[config.mk]
export PLATFORM = asap7
export DESIGN_NAME = serial_sub6_flat
export DESIGN_NICKNAME = d
export VERILOG_FILES = /design/src/rtl/serial_sub6_pkg.sv /design/src/rtl/serial_sub6_if.sv /design/src/rtl/serial_sub6_fs_cell.sv /design/src/rtl/serial_sub6.sv /design/src/flat_wrapper.sv
export SDC_FILE = /design/constraint.sdc
export NUM_CORES = 1
export LEC_CHECK = 0
export ABC_AREA = 1
export BUFFER_PORTS_ARGS = -buffer_cell BUFx2_ASAP7_75t_R
export CORE_UTILIZATION = 40
export CORNER = BC
export CTS_BUF_LIST = BUFx4_ASAP7_75t_R
export DETAILED_ROUTE_END_ITERATION = 8
export HOLD_SLACK_MARGIN = 5.0
export PLACE_DENSITY = 0.69
export SYNTH_ARGS = -nofsm -noshare
export SYNTH_HDL_FRONTEND = slang
export SYNTH_SLANG_ARGS = --single-unit
[constraint.sdc]
# times in ps, capacitances in fF
create_clock -name clk -period 180 [get_ports clk]
set_clock_uncertainty 20 [all_clocks]
set_input_delay 18 -clock clk [delete_from_list [all_inputs] [get_ports clk]]
set_output_delay 18 -clock clk [all_outputs]
set_load 1 [all_outputs]
[src/rtl/serial_sub6_pkg.sv]
// Shared types and sizing helpers for the bit-serial subtractor.
package serial_sub6_pkg;

  localparam int unsigned WIDTH_DEF = 6;

  typedef enum logic [1:0] {
    IDLE  = 2'd0,
    SHIFT = 2'd1,
    DONE  = 2'd2
  } state_e;

  // Counter must index bit positions 0..w-1; never narrower than one bit.
  function automatic int unsigned cnt_w(input int unsigned w);
    return (w <= 2) ? 1 : $clog2(w);
  endfunction

endpackage

[src/rtl/serial_sub6_if.sv]
// Start/busy/done handshake and operand/result bus for serial_sub6.
// Optional zero/ovf flags appear when SERIAL_SUB6_FLAGS_EN is defined.
interface serial_sub6_if
  import serial_sub6_pkg::*;
#(
  parameter int unsigned WIDTH = WIDTH_DEF
);

  logic             start;
  logic [WIDTH-1:0] a;
  logic [WIDTH-1:0] b;
  logic             bin;
  logic             busy;
  logic             done;
  logic [WIDTH-1:0] diff;
  logic             bout;
`ifdef SERIAL_SUB6_FLAGS_EN
  logic             zero;
  logic             ovf;

  modport master (output start, a, b, bin, input busy, done, diff, bout, zero, ovf);
  modport slave  (input start, a, b, bin, output busy, done, diff, bout, zero, ovf);
`else
  modport master (output start, a, b, bin, input busy, done, diff, bout);
  modport slave  (input start, a, b, bin, output busy, done, diff, bout);
`endif

endinterface

[src/rtl/serial_sub6_fs_cell.sv]
// One-bit full subtractor: d = x - y - brw, with the borrow out.
module fs_cell (
  input  logic x,
  input  logic y,
  input  logic brw,
  output logic d_c,
  output logic brw_next_c
);

  assign d_c        = x ^ y ^ brw;
  assign brw_next_c = (~x & y) | (~x & brw) | (y & brw);

endmodule

[src/rtl/serial_sub6.sv]
// Bit-serial subtractor diff = a - b - bin, LSB first over WIDTH cycles.
// Define SERIAL_SUB6_FLAGS_EN to add registered zero/ovf result flags.
module serial_sub6
  import serial_sub6_pkg::*;
#(
  parameter int unsigned WIDTH = WIDTH_DEF
) (
  input logic         clk,
  input logic         rst,
  serial_sub6_if.slave bus
);

  localparam int unsigned    CW       = cnt_w(WIDTH);
  localparam logic [CW-1:0] CNT_LAST = CW'(WIDTH - 1);

  state_e           state;
  state_e           state_next;
  logic             load_c;
  logic             step_c;
  logic             last_c;

  logic [WIDTH-1:0] a_sh;
  logic [WIDTH-1:0] b_sh;
  logic [WIDTH-1:0] res_sh;
  logic [WIDTH-1:0] res_next_c;
  logic [CW-1:0]    cnt;
  logic             brw;
  logic             d_c;
  logic             brw_next_c;
`ifdef SERIAL_SUB6_FLAGS_EN
  logic             a_msb;
  logic             b_msb;
`endif

  fs_cell u_fs_cell (
    .x          (a_sh[0]),
    .y          (b_sh[0]),
    .brw        (brw),
    .d_c        (d_c),
    .brw_next_c (brw_next_c)
  );

  assign res_next_c = {d_c, res_sh[WIDTH-1:1]};

  always_ff @(posedge clk) begin
    if (rst) state <= IDLE;
    else     state <= state_next;
  end

  // Start is only honoured from IDLE or DONE; SHIFT runs to completion.
  always_comb begin
    state_next = state;
    load_c     = 1'b0;
    step_c     = 1'b0;
    last_c     = 1'b0;
    case (state)
      IDLE: begin
        if (bus.start) begin
          state_next = SHIFT;
          load_c     = 1'b1;
        end
      end
      SHIFT: begin
        step_c = 1'b1;
        if (cnt == CNT_LAST) begin
          last_c     = 1'b1;
          state_next = DONE;
        end
      end
      DONE: begin
        if (bus.start) begin
          state_next = SHIFT;
          load_c     = 1'b1;
        end else begin
          state_next = IDLE;
        end
      end
      default: state_next = IDLE;
    endcase
  end

  always_ff @(posedge clk) begin
    if (rst) begin
      bus.busy <= 1'b0;
      bus.done <= 1'b0;
      bus.diff <= '0;
      bus.bout <= 1'b0;
      a_sh     <= '0;
      b_sh     <= '0;
      res_sh   <= '0;
      cnt      <= '0;
      brw      <= 1'b0;
`ifdef SERIAL_SUB6_FLAGS_EN
      bus.zero <= 1'b0;
      bus.ovf  <= 1'b0;
      a_msb    <= 1'b0;
      b_msb    <= 1'b0;
`endif
    end else begin
      bus.busy <= (state_next == SHIFT);
      bus.done <= (state_next == DONE);
      if (load_c) begin
        a_sh   <= bus.a;
        b_sh   <= bus.b;
        brw    <= bus.bin;
        cnt    <= '0;
        res_sh <= '0;
`ifdef SERIAL_SUB6_FLAGS_EN
        a_msb  <= bus.a[WIDTH-1];
        b_msb  <= bus.b[WIDTH-1];
`endif
      end else if (step_c) begin
        a_sh   <= a_sh >> 1;
        b_sh   <= b_sh >> 1;
        brw    <= brw_next_c;
        cnt    <= cnt + CW'(1);
        res_sh <= res_next_c;
      end
      // Results only move on the SHIFT->DONE edge and hold otherwise.
      if (last_c) begin
        bus.diff <= res_next_c;
        bus.bout <= brw_next_c;
`ifdef SERIAL_SUB6_FLAGS_EN
        bus.zero <= (res_next_c == '0);
        bus.ovf  <= (a_msb != b_msb) && (d_c != a_msb);
`endif
      end
    end
  end

endmodule

[src/flat_wrapper.sv]
// flat-port wrapper written by rule: the top's interface ports become plain ports
module serial_sub6_flat import serial_sub6_pkg::*;
#(
  parameter int unsigned WIDTH = WIDTH_DEF
)
  (clk, rst, bus_start, bus_a, bus_b, bus_bin, bus_busy, bus_done, bus_diff, bus_bout);
  serial_sub6_if #(.WIDTH(WIDTH)) bus_i ();
  input logic clk;
  input logic rst;
  input wire logic [$bits(bus_i.start)-1:0] bus_start;
  input wire logic [$bits(bus_i.a)-1:0] bus_a;
  input wire logic [$bits(bus_i.b)-1:0] bus_b;
  input wire logic [$bits(bus_i.bin)-1:0] bus_bin;
  output wire logic [$bits(bus_i.busy)-1:0] bus_busy;
  output wire logic [$bits(bus_i.done)-1:0] bus_done;
  output wire logic [$bits(bus_i.diff)-1:0] bus_diff;
  output wire logic [$bits(bus_i.bout)-1:0] bus_bout;
  assign bus_i.start = bus_start;
  assign bus_i.a = bus_a;
  assign bus_i.b = bus_b;
  assign bus_i.bin = bus_bin;
  assign bus_busy = bus_i.busy;
  assign bus_done = bus_i.done;
  assign bus_diff = bus_i.diff;
  assign bus_bout = bus_i.bout;
  serial_sub6 #(.WIDTH(WIDTH)) u_core (.clk(clk), .rst(rst), .bus(bus_i));
endmodule
==> out/results.txt, run 1 <==
Using the TritonRoute via totals, the vias-per-cell ratio works out to 5.16. Total CTS buffers: 5. The power per unit of standard cell area was 18900 nW/um^2.

Net count of the finished layout: 268. The region available for standard cell placement spans 54.3 sq um. Hold is met by 6.61 ps.

The final layout contains routed wiring with a total length of 378 microns. The tools report the cell area after synthesis as 22.5 sq um. Each instance of the synthesized netlist takes up on average 0.132 sq um.

The floorplan has 27 rows. The final count of pins violating max slew is 0. Summed over all cells, the static leakage comes to 17.4 nW. Summed over all nets, the switching power comes to 0.000158 W.

The relative contribution of combinational cells to total power is 0.215, and the count of pins on the block boundary is 25. Floorplan die height: 9.50 microns. Compared with the post-synthesis result, the final layout area differs by 34.7%. The run finished with clean final reports. Across the whole layout, storage elements account for 8.76 sq um. The library cell used most frequently in the layout, excluding fill and tap cells, is BUFx2. In the post-synthesis netlist, the biggest area contributors are DFFHQNx1 (39%), AOI21x1 (8.8%), OAI21x1 (8.8%), NAND2x1 (8.6%), NOR2x1 (7.4%).

The combined global-route utilization of all metal layers was 0.0573. The clock passes through at most 2 buffers. The switching part of the total is 0.275. The run gives 5710 MHz as the peak clock frequency supported by timing.

The largest driver fanout on the critical path was 10. The finished cells cover 30.3 sq um. For the clock net sink count, the log shows 30. The H-tree was split into 2 levels. The startpoint identified for the worst hold timing path is bus_a[0]. The critical path starts at u_core.state[0]. The tools report the routability congestion estimate from global placement as 0.496. The global-route wire length before repair is 658 microns. The worst setup path is launched from a flip-flop. The design draws 0.000574 W. At the pin with the least slew margin, the transition time is 75.5 ps. The detailed router finished its first iteration with 15 violations. For the final count of hold timing violations, the log shows 0. In this run the worst hold path is classified as input pin to flip-flop. Global routing finished with a remaining overflow of 0.

The footprint of the multi-input gates was 11.8 sq um. For the sequential cell fraction of total power, the log shows 0.482. Share of Yosys cell area claimed by the top area cell type: 0.389. TritonCTS built the clock tree. Once placement finished, the instance area stood at 26.0 sq um. The worst register-to-register path begins at u_core.state[0].

The portion of the post-synthesis area used by sequential elements was 0.389. The width of the die is 9.50 microns, and the insertion delay to the later sink of the worst-skew pair is 39 ps. The net count after synthesis was 188.

In the final timing run, aggregate negative setup slack is 0 ps. The cell type with the largest total area after synthesis is DFFHQNx1. STA puts the critical path data required time at 198 ps. The logs give 1616 for the via count of the first global-routing pass and 305 for the number of standard cells in the final layout excluding fillers. The design internal power is 0.000416 W, and the post-route fraction of the period consumed by the critical path is 0.974. For the first-pass iteration count of the detailed router, the log shows 3. In this run the remaining antenna-violating nets after routing total 0. The run gives 0.414 as the starting density of the core.

Entering global routing, the biggest net connects 16 pins. The post-detailed-route DRC marker count was 0; the number of library cell types mapped by synthesis was 21. STA classifies the critical path endpoint as a flip-flop. The top cell types in the final layout, fill and taps aside, are BUFx2 (68), DFFHQNx1 (29), INVx1 (23). Setup repair after global routing left no endpoint under its margin.

The HPWL reported at the end of detailed placement is 268 microns. The floorplan die area came out at 90.2 sq um. The routed length per placed instance was 1.24 microns; the synthesis warning total was 1. The tools report the clock share of power as 0.303. The root buffer cell was BUFx4. Share of layout cells above drive strength 1: 0.410.

The shortest clock period the worst path allows after layout came out at 175 ps. Flip-flop and latch count after synthesis: 30. The setup path with the least slack is of type flip-flop to flip-flop. The number of fill cells in the layout is 307, and the number of instances in the synthesized netlist is 171. The peak supply drop was 3.40 mV. Once placement completed, the tool counted placed cells totaling 252.

For the max-capacitance violation count, the log shows 0. The tools report the antenna diode count as 0. After clock tree synthesis, the clock-pin slew on the worst setup and hold paths is 14 ps. Setup violations remaining at the end of the flow were counted as 0. Data arrives at the worst endpoint at 193 ps. During placement, the flow inserted port buffers numbering 24.

The relative slew slack came out at 0.764. The via count was 1575.
## cell families after synthesis
group,count (synthesis),share of synthesized area
adders and majority gates,1,0.00907
and+or+nand+nor,57,0.240
buffers and inverters,35,0.0959
DFF,30,0.389
AOI/OAI and AO/OA,48,0.266
## path summary, 6_finish.rpt
path,endpoint,slack [ps],depth (start not counted)
setup / recovery,u_core.a_sh[3],5,6
hold / removal,u_core.a_sh[0],7,6
setup reg to reg,u_core.a_sh[3],5,6
hold reg to reg,u_core.a_sh[2],23,1
## cells in the mapped netlist (all sizes together)
cell type	n
DFFHQN	30
INV	27
NAND2	23
NOR2	20
AOI21	17
OAI21	17
AND3	8
BUF	8
AOI211	7
OA21	5
AND2	2
AOI22	2
NAND3	2
NOR3	2
FA	1
## registers in the layout (all words and copies together) (netlist names)
register	count
u_core.bus.diff	6
u_core.cnt	3
u_core.a_sh	6
u_core.res_sh	5
u_core.bus.bout	1
u_core.brw	1
u_core.state	2
u_core.b_sh	6
## critical path, stage by stage (launching register included)
cell	delay [ps]
DFFHQNx2	50
BUFx3	22
NAND2x2	14
INVx4	15
NOR2x2	18
AOI211x1	15
BUFx2	17
## layer usage
layer,routed length [microns],up-vias,global-route usage
M6,0,0,0
M3,186,42,0.119
M2,155,812,0.111
M4,23,17,0.0299
M5,12,0,0.0182
M1,-,704,-
M7,0,-,0
## per-stage QoR
stage	setup slack, ps	utilization
detailed placement	-1.35	0.478
finish	4.75	0.558
CTS	4.03	0.553
global route	0.728	0.558
floorplan	18.8	-
global placement	0.814	0.478
## power by group through the flow
| stage | sequential, W | combinational [W] | clock (W) |
|---|---|---|---|
| 2_1_floorplan | 0.000283 | 0.0000817 | 0 |
| 3_3_place_gp | 0.000284 | 0.0000962 | 0 |
| 3_5_place_dp | 0.000284 | 0.0000966 | 0 |
| 4_1_cts | 0.000276 | 0.000121 | 0.000177 |
| 5_1_grt | 0.000277 | 0.000129 | 0.000185 |
| 6_report | 0.000276 | 0.000123 | 0.000174 |
## cell type report
cell class	instances	area share
timing repair buffer	80	0.203
multi-input combinational	107	0.389
tap	54	0.0520
clock buffer	7	0.0236
sequential	30	0.289
inverter	27	0.0428
## repair_timing
action,CTS,global route
gates cloned,1,0
setup buffers,0,1
hold buffers,44,0
hold endpoints to repair,22,0
gates resized for setup,1,3
setup endpoints to repair,7,6
No activity file was read; power rests on OpenSTA's default activity.
==> inputs of run 2 (changes only) <==
--- a/config.mk
+++ b/config.mk
@@ -7,6 +7,7 @@
 export LEC_CHECK = 0
 export ABC_AREA = 1
 export BUFFER_PORTS_ARGS = -buffer_cell BUFx2_ASAP7_75t_R
+export CORE_ASPECT_RATIO = 0.5
 export CORE_UTILIZATION = 40
 export CORNER = BC
 export CTS_BUF_LIST = BUFx4_ASAP7_75t_R
==> run 2 against run 1 <==
Setup slack better by 0.96 ps. Sequential power about the same. Sequential share of layout area up 0.55 points. Utilization down 0.74 points. Maximum frequency up 0.55%. Critical path depth unchanged. Final cell count down 4.9%. Wire length down 0.26%. Hold slack better by 0.28 ps. Register-to-register slack about the same. Clock power down 5%. Die area up 2.0%. Critical path type unchanged. Largest power group unchanged. Highest routed layer unchanged.
==> out/results.txt, run 2 (synthesis gave the netlist of run 1 again) <==
Largest net degree at the start of global routing: 16 (unchanged). The total power consumption of the routed design was 0.000563 W (was 0.000574 W). The post-route fraction of the period consumed by the critical path works out to 0.968 (was 0.974). The power per unit of standard cell area was 18900 nW/um^2 (about the same); the final worst-path setup slack was 5.71 ps (was 4.75 ps).

Cell area after placement: 25.4 sq um (was 26.0 sq um). The floorplan die height works out to 7.30 microns (was 9.50 microns). The global-route wire length before repair was 669 microns (was 658 microns); the remaining antenna violation count was 0 (unchanged). For the clock net sink count, the log shows 30 (unchanged).

The routability congestion estimate from global placement was 0.473 (was 0.496). The total congestion overflow was 0 (unchanged); the via-per-instance ratio was 5.57 (was 5.16). For the M3 wirelength from detailed routing, the log shows 187 microns (was 186 microns). M4 layer wire length in the routed design: 27 microns (was 23 microns). The tools report the via count as 1614 (was 1575). The via count of the first global-routing pass was 1683 (was 1616); the peak supply drop was 5.94 mV (was 3.40 mV).

The number of violations reported at the end of detailed-routing iteration 0 was 10 (was 15). The total buffers and inverters traversed by the critical path is 3 (unchanged). Commonest non-fill, non-tap cell in the layout: BUFx2 (unchanged). The tools report the floorplan die area as 92.1 sq um (was 90.2 sq um). Critical path's top delay family: buffers and inverters (unchanged). The tools report the final standard cell area without fillers as 29.7 sq um (was 30.3 sq um). TritonCTS built the clock tree. Number of fill cells in the layout: 271 (was 307). For the max-capacitance violation count, the log shows 0 (unchanged).

The width of the die is 12.6 microns (was 9.50 microns). The tools report the core area as 54.0 sq um (was 54.3 sq um). The tools report the peak clock frequency supported by timing as 5740 MHz (was 5710 MHz).

The root buffer cell was BUFx4 (unchanged). The tools report the antenna diode count as 0 (unchanged). The largest driver fanout on the critical path is 10 (unchanged), and the critical path required time is 191 ps (was 198 ps).

The combined global-route utilization of all metal layers is 0.0568 (was 0.0573), and the data arrival time of the critical path is 186 ps (was 193 ps). Largest registers in the final layout: u_core.a_sh (6), u_core.b_sh (6), u_core.bus.diff (6) (unchanged). The run gives 40 ps (was 39 ps) as the insertion delay to the later sink of the worst-skew pair. The type of the worst setup path is flip-flop to flip-flop (unchanged). The count of endpoints failing setup in the final report is 0 (unchanged), and the total number of placement rows is 19 (was 27).

The run gives 0 (unchanged) as the final count of hold timing violations. Number of standard cells in the final layout excluding fillers: 290 (was 305). The maximum single-stage delay on the critical path was 52 ps (was 50 ps); the final count of pins violating max slew was 0 (unchanged). The critical path startpoint category was a flip-flop (unchanged).

The number of cells in the design after placement was 234 (was 252); the leakage power was 17.2 nW (was 17.4 nW). The count of H-tree levels built during CTS is 2 (unchanged), and the detailed-routing wirelength on M2 is 141 microns (was 155 microns). The count of buffers from port buffering works out to 24 (unchanged). The count of pins on the block boundary is 25 (unchanged).

For the post-detailed-route DRC marker count, the log shows 0 (unchanged). The tools report the total setup buffers inserted after CTS as 0 (unchanged). The relative slew slack was 0.759 (was 0.764).

The shortest clock period the worst path allows after layout is 174 ps (was 175 ps). Starting density of the core: 0.416 (was 0.414). The growth of design area from synthesis to finish works out to 32.1% (was 34.7%). Slowest stage cell on the critical path: DFFHQNx2 (unchanged). Highest-count cells in the layout ignoring fill and taps: BUFx2 (71), DFFHQNx1 (29), INVx1 (23) (was BUFx2 (68), DFFHQNx1 (29), INVx1 (23)).

The run gives 2 (was 3) as the first-pass iteration count of the detailed router. The tools report the endpoint kind of the worst setup timing path as a flip-flop (unchanged). The routed length per placed instance is 1.30 microns (was 1.24 microns), and the post-placement setup slack is 0.358 ps (was -1.35 ps). The clock tree buffer depth came out at 2 (unchanged).

The net count of the finished layout was 268 (unchanged); the sum of negative setup slack was 0 ps (unchanged). Share of layout cells above drive strength 1: 0.409 (was 0.410). Total length of routed wires: 377 microns (was 378 microns). Worst hold path class: input pin to flip-flop (unchanged). Setup repair after global routing left no endpoint under its margin.

The run finished with clean final reports. The total CTS buffers was 5 (unchanged). The run gives 258 microns (was 268 microns) as the HPWL reported at the end of detailed placement.

Cells along the critical path: BUFx4f -> NAND2x2 -> BUFx4f -> OAI21x1 -> BUFx2 -> AOI211x1 (was BUFx3 -> NAND2x2 -> INVx4 -> NOR2x2 -> AOI211x1 -> BUFx2). Cell with the most instances on the worst path: BUFx4f. Clock-pin transition on the worst setup and hold timing paths: 15 ps (was 14 ps). The slew at the pin closest to its max-slew limit works out to 77.2 ps (was 75.5 ps).
[run 2: cell types whose count changed in the layout (fill, tap and decap cells not counted)]
cell	before	now
INVx2	2	5
BUFx4	7	5
NOR2x1	18	19
BUFx3	9	5
BUFx4f	1	2
NOR2x2	3	2
BUFx2	68	71
[run 2: cell type report]
type                       count  area [sq um]  share of cell area
inverter                      27          1.30              0.0436
clock inverter                 3         0.175             0.00589
clock buffer                   5         0.510              0.0172
multi-input combinational    107          11.7               0.395
sequential                    30          8.76               0.295
tap                           38          1.11              0.0373
timing repair buffer          80          6.14               0.206
[run 2: stage by stage]
step / util / hold slack [ps]
after floorplan: - / 0.340
after global placement: 0.470 / 13.5
after detailed placement: 0.470 / 13.8
after CTS: 0.549 / 5.25
after global routing: 0.550 / 6.84
final: 0.550 / 6.89
[run 2: what timing repair did]
item                       in CTS  in global routing
hold buffers                   47                  0
gates cloned                    1                  0
gates resized for setup         1                  3
setup endpoints to repair       7                  8
pin swaps                       0                  0
hold endpoints to repair       23                  0
[run 2: where the power goes]
| part | internal, W | switching [W] | leakage (nW) |
|---|---|---|---|
| combinational | 0.0000545 | 0.0000666 | 11.8 |
| clock | 0.0000718 | 0.0000939 | 0.478 |
| sequential | 0.000267 | 0.00000889 | 4.94 |
| total | 0.000393 | 0.000169 | 17.2 |
[run 2: final timing paths]
kind / depth (start not counted) / slack, ps / from / endpoint
min: 5 / 7 / rst / u_core.state[1]
min reg2reg: 1 / 20 / u_core.b_sh[5] / u_core.b_sh[5]
max: 6 / 6 / u_core.state[0] / u_core.a_sh[2]
max reg2reg: 6 / 6 / u_core.state[0] / u_core.a_sh[2]
[run 2: worst reg2reg max path: stages, from the launching register on]
cell and delay, ps:
DFFHQNx2 52, BUFx4f 21, NAND2x2 14, BUFx4f 22, OAI21x1 11, BUFx2 15, AOI211x1 10
[run 2: per-layer routing]
metal  part of all wire  track usage
M2                 0.37        0.109
M5                0.056       0.0262
M7                    0            0
M3                 0.50        0.122
M4                0.072       0.0205
M6                    0            0
